===== src/rtl/debug_hex_overlay.sv =====
// Hex debug text overlay: snapshots NUM_CHANNELS values per frame and renders them as
// 8x8 hex glyphs (one channel per text row) through a fixed 3-stage pixel pipeline.
module debug_hex_overlay #(
    parameter int NUM_CHANNELS = 2,
    parameter int DIGITS       = 4,
    parameter int COORD_W      = 11,
    parameter int ORIGIN_X     = 16,
    parameter int ORIGIN_Y     = 8,
    parameter int SCALE_LOG2   = 0
) (
    input  logic                             clock,
    input  logic                             reset_n,
    input  logic                             frame_start,
    input  logic                             freeze,
    input  logic [NUM_CHANNELS*DIGITS*4-1:0] values,
    input  logic                             pixel_valid,
    input  logic [COORD_W-1:0]               pixel_x,
    input  logic [COORD_W-1:0]               pixel_y,
    output logic                             overlay_valid,
    output logic                             overlay_bg,
    output logic                             overlay_pixel
);
    localparam int VAL_W = NUM_CHANNELS * DIGITS * 4;
    localparam int SHIFT = 3 + SCALE_LOG2;
    localparam logic [COORD_W:0] BOX_W = (COORD_W+1)'(DIGITS << SHIFT);
    localparam logic [COORD_W:0] BOX_H = (COORD_W+1)'(NUM_CHANNELS << SHIFT);
    localparam logic [COORD_W:0] ORG_X = (COORD_W+1)'(ORIGIN_X);
    localparam logic [COORD_W:0] ORG_Y = (COORD_W+1)'(ORIGIN_Y);

    // Glyph rows 2..6 packed MSB-first; rows 0, 1 and 7 are always blank.
    function automatic logic [39:0] glyph_rows(input logic [3:0] nib);
        case (nib)
            4'h0:    glyph_rows = 40'h7E_42_42_42_7E;
            4'h1:    glyph_rows = 40'h10_10_10_10_10;
            4'h2:    glyph_rows = 40'h7E_02_7E_40_7E;
            4'h3:    glyph_rows = 40'h7E_02_3E_02_7E;
            4'h4:    glyph_rows = 40'h42_42_7E_02_02;
            4'h5:    glyph_rows = 40'h7E_40_7E_02_7E;
            4'h6:    glyph_rows = 40'h7E_40_7E_42_7E;
            4'h7:    glyph_rows = 40'h7E_02_04_08_08;
            4'h8:    glyph_rows = 40'h7E_42_7E_42_7E;
            4'h9:    glyph_rows = 40'h7E_42_7E_02_7E;
            4'hA:    glyph_rows = 40'h3C_42_7E_42_42;
            4'hB:    glyph_rows = 40'h7C_42_7C_42_7C;
            4'hC:    glyph_rows = 40'h7E_40_40_40_7E;
            4'hD:    glyph_rows = 40'h7C_42_42_42_7C;
            4'hE:    glyph_rows = 40'h7E_40_7C_40_7E;
            4'hF:    glyph_rows = 40'h7E_40_7E_40_40;
            default: glyph_rows = 40'h00_00_00_00_00;
        endcase
    endfunction

    function automatic logic [7:0] font_row(input logic [3:0] nib, input logic [2:0] gy);
        logic [39:0] rows;
        rows = glyph_rows(nib);
        case (gy)
            3'd2:    font_row = rows[39:32];
            3'd3:    font_row = rows[31:24];
            3'd4:    font_row = rows[23:16];
            3'd5:    font_row = rows[15:8];
            3'd6:    font_row = rows[7:0];
            default: font_row = 8'h00;
        endcase
    endfunction

    logic [VAL_W-1:0]   snap_q, snap_d;
    logic               v1_q, v1_d, in1_q, in1_d;
    logic [3:0]         nib1_q, nib1_d;
    logic [2:0]         gx1_q, gx1_d, gy1_q, gy1_d;
    logic               v2_q, v2_d, in2_q, in2_d;
    logic [7:0]         row2_q, row2_d;
    logic [2:0]         gx2_q, gx2_d;
    logic               valid_q, valid_d, bg_q, bg_d, pix_q, pix_d;

    logic [COORD_W:0]   dx_ext_s, dy_ext_s;
    logic [COORD_W-1:0] dig_s, chn_s;

    // Next-state logic: snapshot capture and the three pipeline stages.
    always_comb begin
        snap_d   = (frame_start && !freeze) ? values : snap_q;

        // The extra MSB is the borrow, so coordinates left/above the origin never alias.
        dx_ext_s = {1'b0, pixel_x} - ORG_X;
        dy_ext_s = {1'b0, pixel_y} - ORG_Y;
        dig_s    = dx_ext_s[COORD_W-1:0] >> SHIFT;
        chn_s    = dy_ext_s[COORD_W-1:0] >> SHIFT;

        v1_d     = pixel_valid;
        in1_d    = !dx_ext_s[COORD_W] && !dy_ext_s[COORD_W] &&
                   (dx_ext_s < BOX_W) && (dy_ext_s < BOX_H);
        gx1_d    = dx_ext_s[SCALE_LOG2 +: 3];
        gy1_d    = dy_ext_s[SCALE_LOG2 +: 3];
        nib1_d   = 4'h0;
        for (int ch = 0; ch < NUM_CHANNELS; ch++) begin
            for (int dg = 0; dg < DIGITS; dg++) begin
                if (chn_s == COORD_W'(ch) && dig_s == COORD_W'(dg)) begin
                    nib1_d = snap_q[ch*DIGITS*4 + (DIGITS-1-dg)*4 +: 4];
                end else begin
                    nib1_d = nib1_d;
                end
            end
        end

        v2_d     = v1_q;
        in2_d    = in1_q;
        row2_d   = font_row(nib1_q, gy1_q);
        gx2_d    = gx1_q;

        valid_d  = v2_q;
        bg_d     = v2_q & in2_q;
        pix_d    = v2_q & in2_q & row2_q[3'd7 - gx2_q];
    end

    // State registers with synchronous active-low reset.
    always_ff @(posedge clock) begin
        if (!reset_n) begin
            snap_q  <= '0;
            v1_q    <= 1'b0;
            in1_q   <= 1'b0;
            nib1_q  <= 4'h0;
            gx1_q   <= 3'd0;
            gy1_q   <= 3'd0;
            v2_q    <= 1'b0;
            in2_q   <= 1'b0;
            row2_q  <= 8'h00;
            gx2_q   <= 3'd0;
            valid_q <= 1'b0;
            bg_q    <= 1'b0;
            pix_q   <= 1'b0;
        end else begin
            snap_q  <= snap_d;
            v1_q    <= v1_d;
            in1_q   <= in1_d;
            nib1_q  <= nib1_d;
            gx1_q   <= gx1_d;
            gy1_q   <= gy1_d;
            v2_q    <= v2_d;
            in2_q   <= in2_d;
            row2_q  <= row2_d;
            gx2_q   <= gx2_d;
            valid_q <= valid_d;
            bg_q    <= bg_d;
            pix_q   <= pix_d;
        end
    end

    assign overlay_valid = valid_q;
    assign overlay_bg    = bg_q;
    assign overlay_pixel = pix_q;
endmodule


===== config.mk =====
export PLATFORM = asap7
export DESIGN_NAME = debug_hex_overlay
export DESIGN_NICKNAME = d
export VERILOG_FILES = /design/src/rtl/debug_hex_overlay.sv
export SDC_FILE = /design/constraint.sdc
export NUM_CORES = 1
export LEC_CHECK = 0
export ABC_CLOCK_PERIOD_IN_PS = 760
export BUFFER_PORTS_ARGS = -buffer_cell BUFx2_ASAP7_75t_R
export CORE_ASPECT_RATIO = 0.8
export CORE_UTILIZATION = 58
export CORNER = WC
export DETAILED_ROUTE_END_ITERATION = 6
export PLACE_DENSITY = 0.82
export SLEW_MARGIN = 20
export SYNTH_ARGS = -nofsm -noshare
export SYNTH_HDL_FRONTEND = slang
export SYNTH_SLANG_ARGS = --single-unit

===== constraint.sdc =====
# times in ps, capacitances in fF
create_clock -name clock -period 760 [get_ports clock]
set_input_delay 76 -clock clock [delete_from_list [all_inputs] [get_ports clock]]
set_output_delay 76 -clock clock [all_outputs]
set_load 1 [all_outputs]

==> flow_metrics.env, run 1 <==
export IMPL_rr_worst_depth=8
export IMPL_cts_root_buf="BUFx4"
export IMPL_synth_largest_area_cell="DFFHQNx1"
export IMPL_synthToLayoutAreaGrowth_pct=9.447
export IMPL_ys_warn_count=1
export IMPL_synth_top_flop_cell="DFFHQNx1"
export IMPL_slew_headroom_pct=49.58
export IMPL_grt_pass1_vias=3507
export IMPL_synth_seq_cells=74
export IMPL_rows=31
export IMPL_r2r_start="snap_q[10]$_SDFFE_PN0P_"
export IMPL_fin_crit_ps=605.5
export IMPL_synth_top_area_share_pct=39.16
export IMPL_postCtsSetupRepairBufs=0
export IMPL_setup_viol=0
export IMPL_p_seq_share_pct=50.7
export IMPL_tightest_slew_ps=161.3
export IMPL_holdPathStages=2
export IMPL_hp_class="input port to flip-flop"
export IMPL_p_sw_share_pct=23.82
export IMPL_clk_latency_ps=96
export IMPL_first_pass_iters=4
export IMPL_via_per_inst=7.318
export IMPL_syn_nets=483
export IMPL_register_area_sq_um=21.58
export IMPL_ios=62
export IMPL_avgSynthCellArea_sq_um=0.1299
export IMPL_combPwrFrac_pct=11.4
export IMPL_layout_drive_gt1_share_pct=44.81
export IMPL_num_fill_cells=435
export IMPL_drt_total_wl_um=990
export IMPL_cts_tree="built"
export IMPL_core_area_sq_um=90.85
export IMPL_timing_final_crit_share_pct=79.67
export IMPL_dieArea_sq_um=138.2
export IMPL_cts_resized_gates=0
export IMPL_grt_pass1_wl_um=1598
export IMPL_timing_fmax_ghz=1.652
export IMPL_cp_end_kind="flip-flop"
export IMPL_num_vias=3769
export IMPL_synth_area_sq_um=55.10
export IMPL_cp_start_kind="input port"
export IMPL_holdWs_ps=7.052
export IMPL_clockBufferDepth=2
export IMPL_cp_arrival_ps=674
export IMPL_hp_start="pixel_x[0]"
export IMPL_overflow=0
export IMPL_hold_viol=0
export IMPL_clock_skew_ps=7.416
export IMPL_routedWlPerCell_um=1.922
export IMPL_htree_levels=3
export IMPL_cap_viol_max_count=0
export IMPL_peakVddDrop_v=0.001826
export IMPL_p_total_mw=0.1918
export IMPL_p_per_area_mw_per_mm2=3180
export IMPL_ant_nets=0
export IMPL_synth_area_leaders="DFFHQNx1, OA211x2, NAND2x1, BUFx2, AO21x1"
export IMPL_required_ps=829
export IMPL_reg2reg_slack_ps=196
export IMPL_setup_tns_ps=0
export IMPL_cp_startpoint="pixel_y[10]"
export IMPL_fp_dieH_um=10.72
export IMPL_route_detailed_drc=0
export IMPL_leakage_nw=734.6
export IMPL_drv_slew=0
export IMPL_postCtsHoldBufs=1
export IMPL_cts_sinks=74
export IMPL_power_switching_mw=0.04568
export IMPL_min_to="gx1_q[0]$_SDFF_PN0_"
export IMPL_first_iter_violations=108
export IMPL_pwr_share_clk_pct=37.9
export IMPL_status="finished clean"
export IMPL_numCtsBuffers=9
export IMPL_multi_input_area_sq_um=27.80
export IMPL_initial_utilization_pct=60.65
export IMPL_async_flop_share_pct=0
export IMPL_synth_cell_type_count=37
export IMPL_synth_most_common_cell="DFFHQNx1"
export IMPL_synth_seq_area_share_pct=39.16
export IMPL_crit_fanout=13
export IMPL_grt_use_total_pct=9.122
export IMPL_fin_nets=507
export IMPL_hpwl_um=732.5
export IMPL_fp_dieW_um=12.90
export IMPL_antenna_cells=0
export IMPL_clk_pin_slew_ps=36
export IMPL_crit_type="input port to flip-flop"
export IMPL_rsz0062_at_grt="false"
export IMPL_grt_max_degree=62
export IMPL_synth_cells=424
export IMPL_synthTopCellsByCount="DFFHQNx1, BUFx2, NAND2x1"
export IMPL_portBuffers=61
export IMPL_intPower_mw=0.1453
export IMPL_routabilityCongestion=0.5689
power groups by stage:
stage          clock (mW)  combinational [mW]  sequential, mW
2_1_floorplan           0              0.0182           0.100
3_3_place_gp            0              0.0206           0.101
3_5_place_dp            0              0.0209           0.101
4_1_cts            0.0731              0.0210          0.0972
5_1_grt            0.0761              0.0228          0.0973
6_report           0.0727              0.0218          0.0972
metrics by stage:
step           worst slack [ps]  utilization (%)  cells  instance area [sq um]
4_1_cts                   161.7            65.48    509                  59.49
3_3_place_gp              73.44            63.01    492                  57.24
5_1_grt                   154.6            66.38    515                  60.30
2_1_floorplan             134.6                -    424                  55.10
3_5_place_dp              63.37            63.01    492                  57.24
6_report                  154.5            66.38    515                  60.30
metal layers:
metal  up-vias  track usage (%)  wire length (um)
M1        1510                -                 -
M2        1957            21.48               391
M3         265            15.47               427
M4          37            5.295               139
M5           0            2.883                32
M6           0                0                 0
M7           -                0                 0
logic make-up after synthesis:
| logic type | after synthesis | share of synthesized area [%] |
|---|---|---|
| AOI/OAI and AO/OA | 120 | 26.20 |
| xor gates and xnor gates | 4 | 1.164 |
| buffers and inverters | 87 | 10.37 |
| DFF | 74 | 39.16 |
| and+or+nand+nor | 139 | 23.10 |
worst max-delay path: stages:
cell,delay (ps)
BUFx2,27
OR4x1,58
OR5x1,99
OR5x1,78
OA211x2,58
OA222x2,49
OAI22x1,81
NAND2x1,67
AO32x1,60
AOI21x1,20
placed cells by master, fill, tap and decap left out, drive strengths merged:
cell,synthesis,final
OR2,11,11
BUF,61,87
AND3,6,6
OR3,23,23
OAI22,2,2
OA22,7,7
AO22,1,1
NOR2,15,15
NAND2,46,46
AOI221,1,1
INV,26,29
AOI21,10,10
OA211,45,45
XNOR2,4,4
AOI22,3,3
AO32,1,1
OR5,9,9
OR4,7,7
AOI211,2,2
OAI21,6,6
DFFHQN,74,74
OA31,1,1
AND2,21,21
OA21,10,10
AO211,1,1
OA33,2,2
AO31,2,2
AO21,23,23
NOR3,1,1
OA222,3,3
area by class of cell:
class	count	share of cell area (%)
clock buffer	13	3.119
clock inverter	3	0.4836
inverter	26	1.910
multi-input combinational	263	46.11
sequential	74	35.78
tap	62	2.998
timing repair buffer	74	9.599
worst max path at each step:
stage / end / slack, ps / cells after the start
2_1_floorplan: flip-flop / 135 / 10
3_3_place_gp: flip-flop / 73 / 10
3_5_place_dp: flip-flop / 63 / 10
4_1_cts: flip-flop / 162 / 10
5_1_grt: flip-flop / 155 / 10
6_report: flip-flop / 154 / 10
Note: power is estimated with default switching activity, not from simulation.
==> run 2: changes to the inputs <==
- ABC_AREA: default -> 1
- ABC_CLOCK_PERIOD_IN_PS: 760 -> 530
- CORE_UTILIZATION: 58 -> 53
- PLACE_DENSITY: 0.82 -> 0.79
- clock period: 760 -> 530 ps (I/O delays scaled with it)
==> run 2 against run 1 <==
  * The run now ends with setup timing unresolved
  * Wire length rose by 13%
  * Critical path type unchanged
  * Combinational power rose by 70%
  * Design area rose by 21%
  * First-iteration DRC count fell by 28%
  * Non-clock buffer count rose by 79
==> flow_metrics.env, run 2 <==
export IMPL_status="finished with violations"
export IMPL_violations="setup timing"
export IMPL_multi_input_area_sq_um=31.46
export IMPL_cp_startpoint="pixel_y[6]"
export IMPL_clk_pin_slew_ps=38
export IMPL_hpwl_um=859.3
export IMPL_setup_viol=1
export IMPL_p_per_area_mw_per_mm2=3726
export IMPL_routabilityCongestion=0.5995
export IMPL_grt_use_total_pct=8.490
export IMPL_rsz0062_at_grt="true"
export IMPL_synthTopCellsByCount="DFFHQNx1, INVx1, NAND2x1"
export IMPL_fin_ws_ps=-0.3647
export IMPL_antenna_cells=0
export IMPL_syn_nets=544
export IMPL_hp_class="input port to flip-flop"
export IMPL_cp_start_kind="input port"
export IMPL_num_vias=4311
export IMPL_setup_tns_ps=-0.3647
export IMPL_synth_cell_type_count=32
export IMPL_holdWs_ps=5.658
export IMPL_hold_viol=0
export IMPL_overflow=0
export IMPL_ys_warn_count=1
export IMPL_grt_pass1_wl_um=1794
export IMPL_leakage_nw=979.0
export IMPL_grt_pass1_vias=4067
export IMPL_clock_skew_ps=6.253
export IMPL_slew_headroom_pct=31.25
export IMPL_htree_levels=3
export IMPL_p_total_mw=0.2722
export IMPL_synth_area_leaders="DFFHQNx1, NAND2x1, AOI21x1, OA211x2, BUFx2"
export IMPL_cts_root_buf="BUFx4"
export IMPL_clk_latency_ps=93
export IMPL_rows=34
export IMPL_dieArea_sq_um=158.9
export IMPL_first_pass_iters=4
export IMPL_crit_fanout=6
export IMPL_register_area_sq_um=21.58
export IMPL_synth_cells=485
export IMPL_initial_utilization_pct=55.06
export IMPL_drt_total_wl_um=1115
export IMPL_synth_most_common_cell="DFFHQNx1"
export IMPL_via_per_inst=6.415
export IMPL_layout_drive_gt1_share_pct=44.37
export IMPL_final_common_cell="BUFx2"
export IMPL_grt_max_degree=43
export IMPL_rr_worst_depth=10
export IMPL_tightest_slew_ps=220.0
export IMPL_async_flop_share_pct=0
export IMPL_core_area_sq_um=108.1
export IMPL_required_ps=599
export IMPL_r2r_start="snap_q[10]$_SDFFE_PN0P_"
export IMPL_cts_tree="built"
export IMPL_synth_seq_area_share_pct=36.27
export IMPL_route_detailed_drc=0
export IMPL_timing_final_crit_share_pct=100.1
export IMPL_synth_top_flop_cell="DFFHQNx1"
export IMPL_synthToLayoutAreaGrowth_pct=22.76
export IMPL_avgSynthCellArea_sq_um=0.1227
export IMPL_cap_viol_max_count=0
export IMPL_fp_dieH_um=11.48
export IMPL_fin_nets=658
export IMPL_numCtsBuffers=9
export IMPL_reg2reg_slack_ps=123
export IMPL_cp_arrival_ps=599
export IMPL_timing_fmax_ghz=1.886
export IMPL_synth_largest_area_cell="DFFHQNx1"
export IMPL_ios=62
export IMPL_synth_seq_cells=74
export IMPL_portBuffers=61
export IMPL_num_fill_cells=526
export IMPL_clockBufferDepth=2
export IMPL_fp_dieW_um=13.85
export IMPL_synth_top_area_share_pct=36.27
export IMPL_cp_end_kind="flip-flop"
export IMPL_routedWlPerCell_um=1.659
export IMPL_crit_type="input port to flip-flop"
export IMPL_first_iter_violations=78
export IMPL_cts_sinks=74
export IMPL_fin_crit_ps=530.4
export IMPL_ant_nets=0
export IMPL_drv_slew=0
export IMPL_peakVddDrop_v=0.001559
export IMPL_final_cell_mix="BUFx2, DFFHQNx1, INVx1"
export IMPL_synth_area_sq_um=59.50
-- run 2: kinds of logic after synthesis --
family | share of synthesized area (%)
AND/OR/NAND/NOR | 25.07
AO/OA/AOI/OAI | 25.66
buffers and inverters | 12.20
flip-flops | 36.27
XOR/XNOR | 0.8086
-- run 2: timing repair --
item,in CTS,in global routing
endpoints found under the hold margin,7,2
setup buffers,5,10
endpoints found under the setup margin,15,17
pin swaps,16,43
gates cloned,0,0
resized for setup,7,34
hold buffers,7,2
-- run 2: where the power goes --
group / leakage [nW] / internal (mW) / switching [mW]
Clock: 35.3 / 0.0469 / 0.0491
Sequential: 210 / 0.135 / 0.00394
Combinational: 734 / 0.0195 / 0.0168
Total: 979 / 0.201 / 0.0698
-- run 2: worst min path at each step --
| stage | start | endpoint | slack [ps] | depth (start not counted) |
|---|---|---|---|---|
| after floorplan | pixel_x[0] | gx1_q[0]$_SDFF_PN0_ | 63 | 1 |
| after global placement | in1_q$_SDFF_PN0_ | in2_q$_SDFF_PN0_ | 72 | 1 |
| after detailed placement | v1_q$_SDFF_PN0_ | v2_q$_SDFF_PN0_ | 73 | 1 |
| after CTS | values[18] | snap_q[18]$_SDFFE_PN0P_ | 4 | 2 |
| after global routing | values[13] | snap_q[13]$_SDFFE_PN0P_ | 0.09 | 2 |
| final | values[1] | snap_q[1]$_SDFFE_PN0P_ | 6 | 2 |
-- run 2: critical path, stage by stage --
cell	delay [ps]
BUFx12f	20
NOR2x2	33
NAND2x2	26
XOR2x2	46
NAND3x1	33
NOR2x2	34
NAND2x2	47
NOR2x2	41
INVx2	18
OA21x2	41
INVx2	14
OAI21x1	22
AOI21x1	24
BUFx2	35
NOR2x1	20
AO21x1	41
NOR2x1	23
AOI21x1	23
-- run 2: metrics by stage --
stage               utilization (%)  instance area [sq um]  cells  setup slack (ps)
global route                  67.59                  73.05    672            -13.76
floorplan                         -                  59.57    485            -74.85
finish                        67.59                  73.05    672           -0.3647
detailed placement            62.32                  67.35    633            -117.0
CTS                           65.64                  70.93    660            -2.046
global placement              62.32                  67.35    633            -110.4
-- run 2: layout make-up --
class                   count  area share (%)
clock buffers              12           2.096
clock inverters             4           1.178
inverters                  74           4.631
multi-input cells         287           43.07
flip-flops and latches     74           29.54
well taps                  68           2.715
repair buffers            153           16.77
-- run 2: routing by layer --
layer | track usage, % | vias to the layer above | routed length [um]
M5 | 2.362 | 0 | 34
M4 | 2.937 | 33 | 98
M1 | - | 1780 | -
M3 | 15.92 | 211 | 525
M6 | 0 | 0 | 0
M2 | 20.29 | 2287 | 456
M7 | 0 | - | 0
==> run 3: changes to the inputs <==
- CORE_UTILIZATION: 53 -> 50
- PLACE_DENSITY: 0.79 -> 0.75
==> run 3 against run 2 <==
  * The flow now finishes without violations
  * Sequential power is essentially flat
  * Clock skew up 0.37 ps
  * Count of clock-buffer cells in the layout increased by 1
  * Wire length decreased by 3.0%
  * Clock power down 0.6%
  * Hold slack better by 1.7 ps
  * Combinational power is essentially flat
  * Via count shrank 3.9%
  * Cell count up 0.30%
  * Largest cell class unchanged
  * Highest routed layer unchanged
==> flow_metrics.env, run 3 (same netlist as run 2, synthesis figures left out) <==
export IMPL_status="finished clean"
export IMPL_ant_nets=0
export IMPL_fp_dieH_um=11.76
export IMPL_final_common_cell="BUFx2"
export IMPL_pwr_share_clk_pct=35.1
export IMPL_power_switching_mw=0.06407
export IMPL_synthToLayoutAreaGrowth_pct=22.22
export IMPL_fin_nets=659
export IMPL_hp_start="values[7]"
export IMPL_p_seq_share_pct=51.3
export IMPL_num_vias=4144
export IMPL_dieArea_sq_um=166.9
export IMPL_hold_viol=0
export IMPL_p_per_area_mw_per_mm2=3738
export IMPL_grt_max_degree=43
export IMPL_htree_levels=3
export IMPL_timing_fmax_ghz=1.907
export IMPL_portBuffers=61
export IMPL_cp_start_kind="input port"
export IMPL_slew_headroom_pct=41.33
export IMPL_rr_worst_depth=9
export IMPL_fin_crit_ps=524.3
export IMPL_peakVddDrop_v=0.001526
export IMPL_grt_use_total_pct=8.278
export IMPL_rows=35
export IMPL_reg2reg_slack_ps=123
export IMPL_drv_slew=0
export IMPL_combPwrFrac_pct=13.6
export IMPL_grt_pass1_wl_um=1795
export IMPL_holdWs_ps=7.385
export IMPL_num_fill_cells=594
export IMPL_cap_viol_max_count=0
export IMPL_final_cell_mix="BUFx2, DFFHQNx1, INVx1"
export IMPL_overflow=0
export IMPL_hpwl_um=855
export IMPL_clock_skew_ps=6.627
export IMPL_fp_dieW_um=14.20
export IMPL_fin_ws_ps=5.736
export IMPL_setup_viol=0
export IMPL_r2r_start="snap_q[8]$_SDFFE_PN0P_"
export IMPL_routabilityCongestion=0.5603
export IMPL_numCtsBuffers=9
export IMPL_cp_startpoint="pixel_y[6]"
export IMPL_antenna_cells=0
export IMPL_tightest_slew_ps=187.7
export IMPL_cts_sinks=74
export IMPL_first_pass_iters=3
export IMPL_clk_latency_ps=91
export IMPL_timing_final_crit_share_pct=98.92
export IMPL_drt_total_wl_um=1082
export IMPL_via_per_inst=6.148
export IMPL_crit_type="input port to flip-flop"
export IMPL_crit_fanout=5
export IMPL_routedWlPerCell_um=1.605
export IMPL_layout_drive_gt1_share_pct=44.21
export IMPL_initial_utilization_pct=51.82
export IMPL_clockBufferDepth=2
export IMPL_route_detailed_drc=0
export IMPL_stdcell_count=674
export IMPL_p_sw_share_pct=23.57
export IMPL_dpl_cell_area_sq_um=67.77
export IMPL_setup_tns_ps=0
export IMPL_intPower_mw=0.2068
export IMPL_grt_pass1_vias=4055
export IMPL_rsz0062_at_grt="true"
export IMPL_cp_arrival_ps=607
export IMPL_ios=62
export IMPL_clk_pin_slew_ps=35
export IMPL_dp_slack_ps=-110.7
export IMPL_final_area_sq_um=72.73
export IMPL_cts_root_buf="BUFx4"
export IMPL_required_ps=612
export IMPL_p_total_mw=0.2719
export IMPL_first_iter_violations=67
export IMPL_utilization_pct=63.34
export IMPL_place_inst=637
export IMPL_core_area_sq_um=114.8
export IMPL_cts_tree="built"
export IMPL_leakage_nw=986.2
export IMPL_cp_end_kind="flip-flop"
export IMPL_hp_class="input port to flip-flop"
-- run 3: changes by cell type in the layout (fill, tap and decap cells not counted), moves of 2 or more --
cell / previous run / this run
NAND2x2: 5 / 3
CKINVDCx5p33: 2 / 0
NAND2x1: 57 / 59
BUFx4f: 0 / 2
BUFx10: 3 / 1
-- run 3: critical path, cell delays in order --
cell,delay (ps)
BUFx6f,21
NOR2x2,29
NAND2x2,24
XOR2x2,45
NAND3x1,31
NOR2x2,36
NAND2x2,46
NOR2x2,38
AO21x1,44
BUFx3,31
AOI21x1,20
OAI21x1,22
AOI21x1,49
NOR2x1,38
BUFx3,35
OR3x1,42
-- run 3: power groups by stage --
stage	registers, mW	clock network (mW)	logic [mW]
final	0.139	0.0954	0.0371
after global routing	0.140	0.100	0.0390
after CTS	0.139	0.0965	0.0358
after detailed placement	0.144	0	0.0346
after global placement	0.144	0	0.0342
after floorplan	0.144	0	0.0269
-- run 3: cell type report --
type                       instances  area [sq um]  area share (%)
multi-input combinational        287         31.17           42.86
sequential                        74         21.58           29.67
timing repair buffer             154         12.57           17.28
inverter                          74         3.397           4.671
tap                               70         2.041           2.807
clock buffer                      13         1.793           2.466
clock inverter                     2        0.1750          0.2406
-- run 3: timing repair --
| item | CTS | global route |
|---|---|---|
| pin swaps | 20 | 35 |
| endpoints found under the hold margin | 7 | 0 |
| hold buffers | 7 | 0 |
| setup buffers | 9 | 6 |
| gates resized for setup | 13 | 26 |
| endpoints found under the setup margin | 15 | 18 |
-- run 3: worst min-delay path by stage --
stage / endpoint / slack [ps] / depth (start not counted)
floorplan: gx1_q[0]$_SDFF_PN0_ / 63 / 1
global placement: v2_q$_SDFF_PN0_ / 72 / 1
detailed placement: gx2_q[1]$_SDFF_PN0_ / 72 / 1
CTS: snap_q[18]$_SDFFE_PN0P_ / 5 / 2
global route: snap_q[1]$_SDFFE_PN0P_ / 0.9 / 2
finish: snap_q[7]$_SDFFE_PN0P_ / 7 / 2
-- run 3: per-layer routing --
layer	share of wire, %	wire length (um)	GRT usage, %	up-vias
M5	2.8	30	1.970	0
M3	45	488	15.16	183
M1	-	-	-	1782
M7	0	0	0	-
M6	0	0	0	0
M2	43	460	19.96	2150
M4	9.5	103	3.533	29
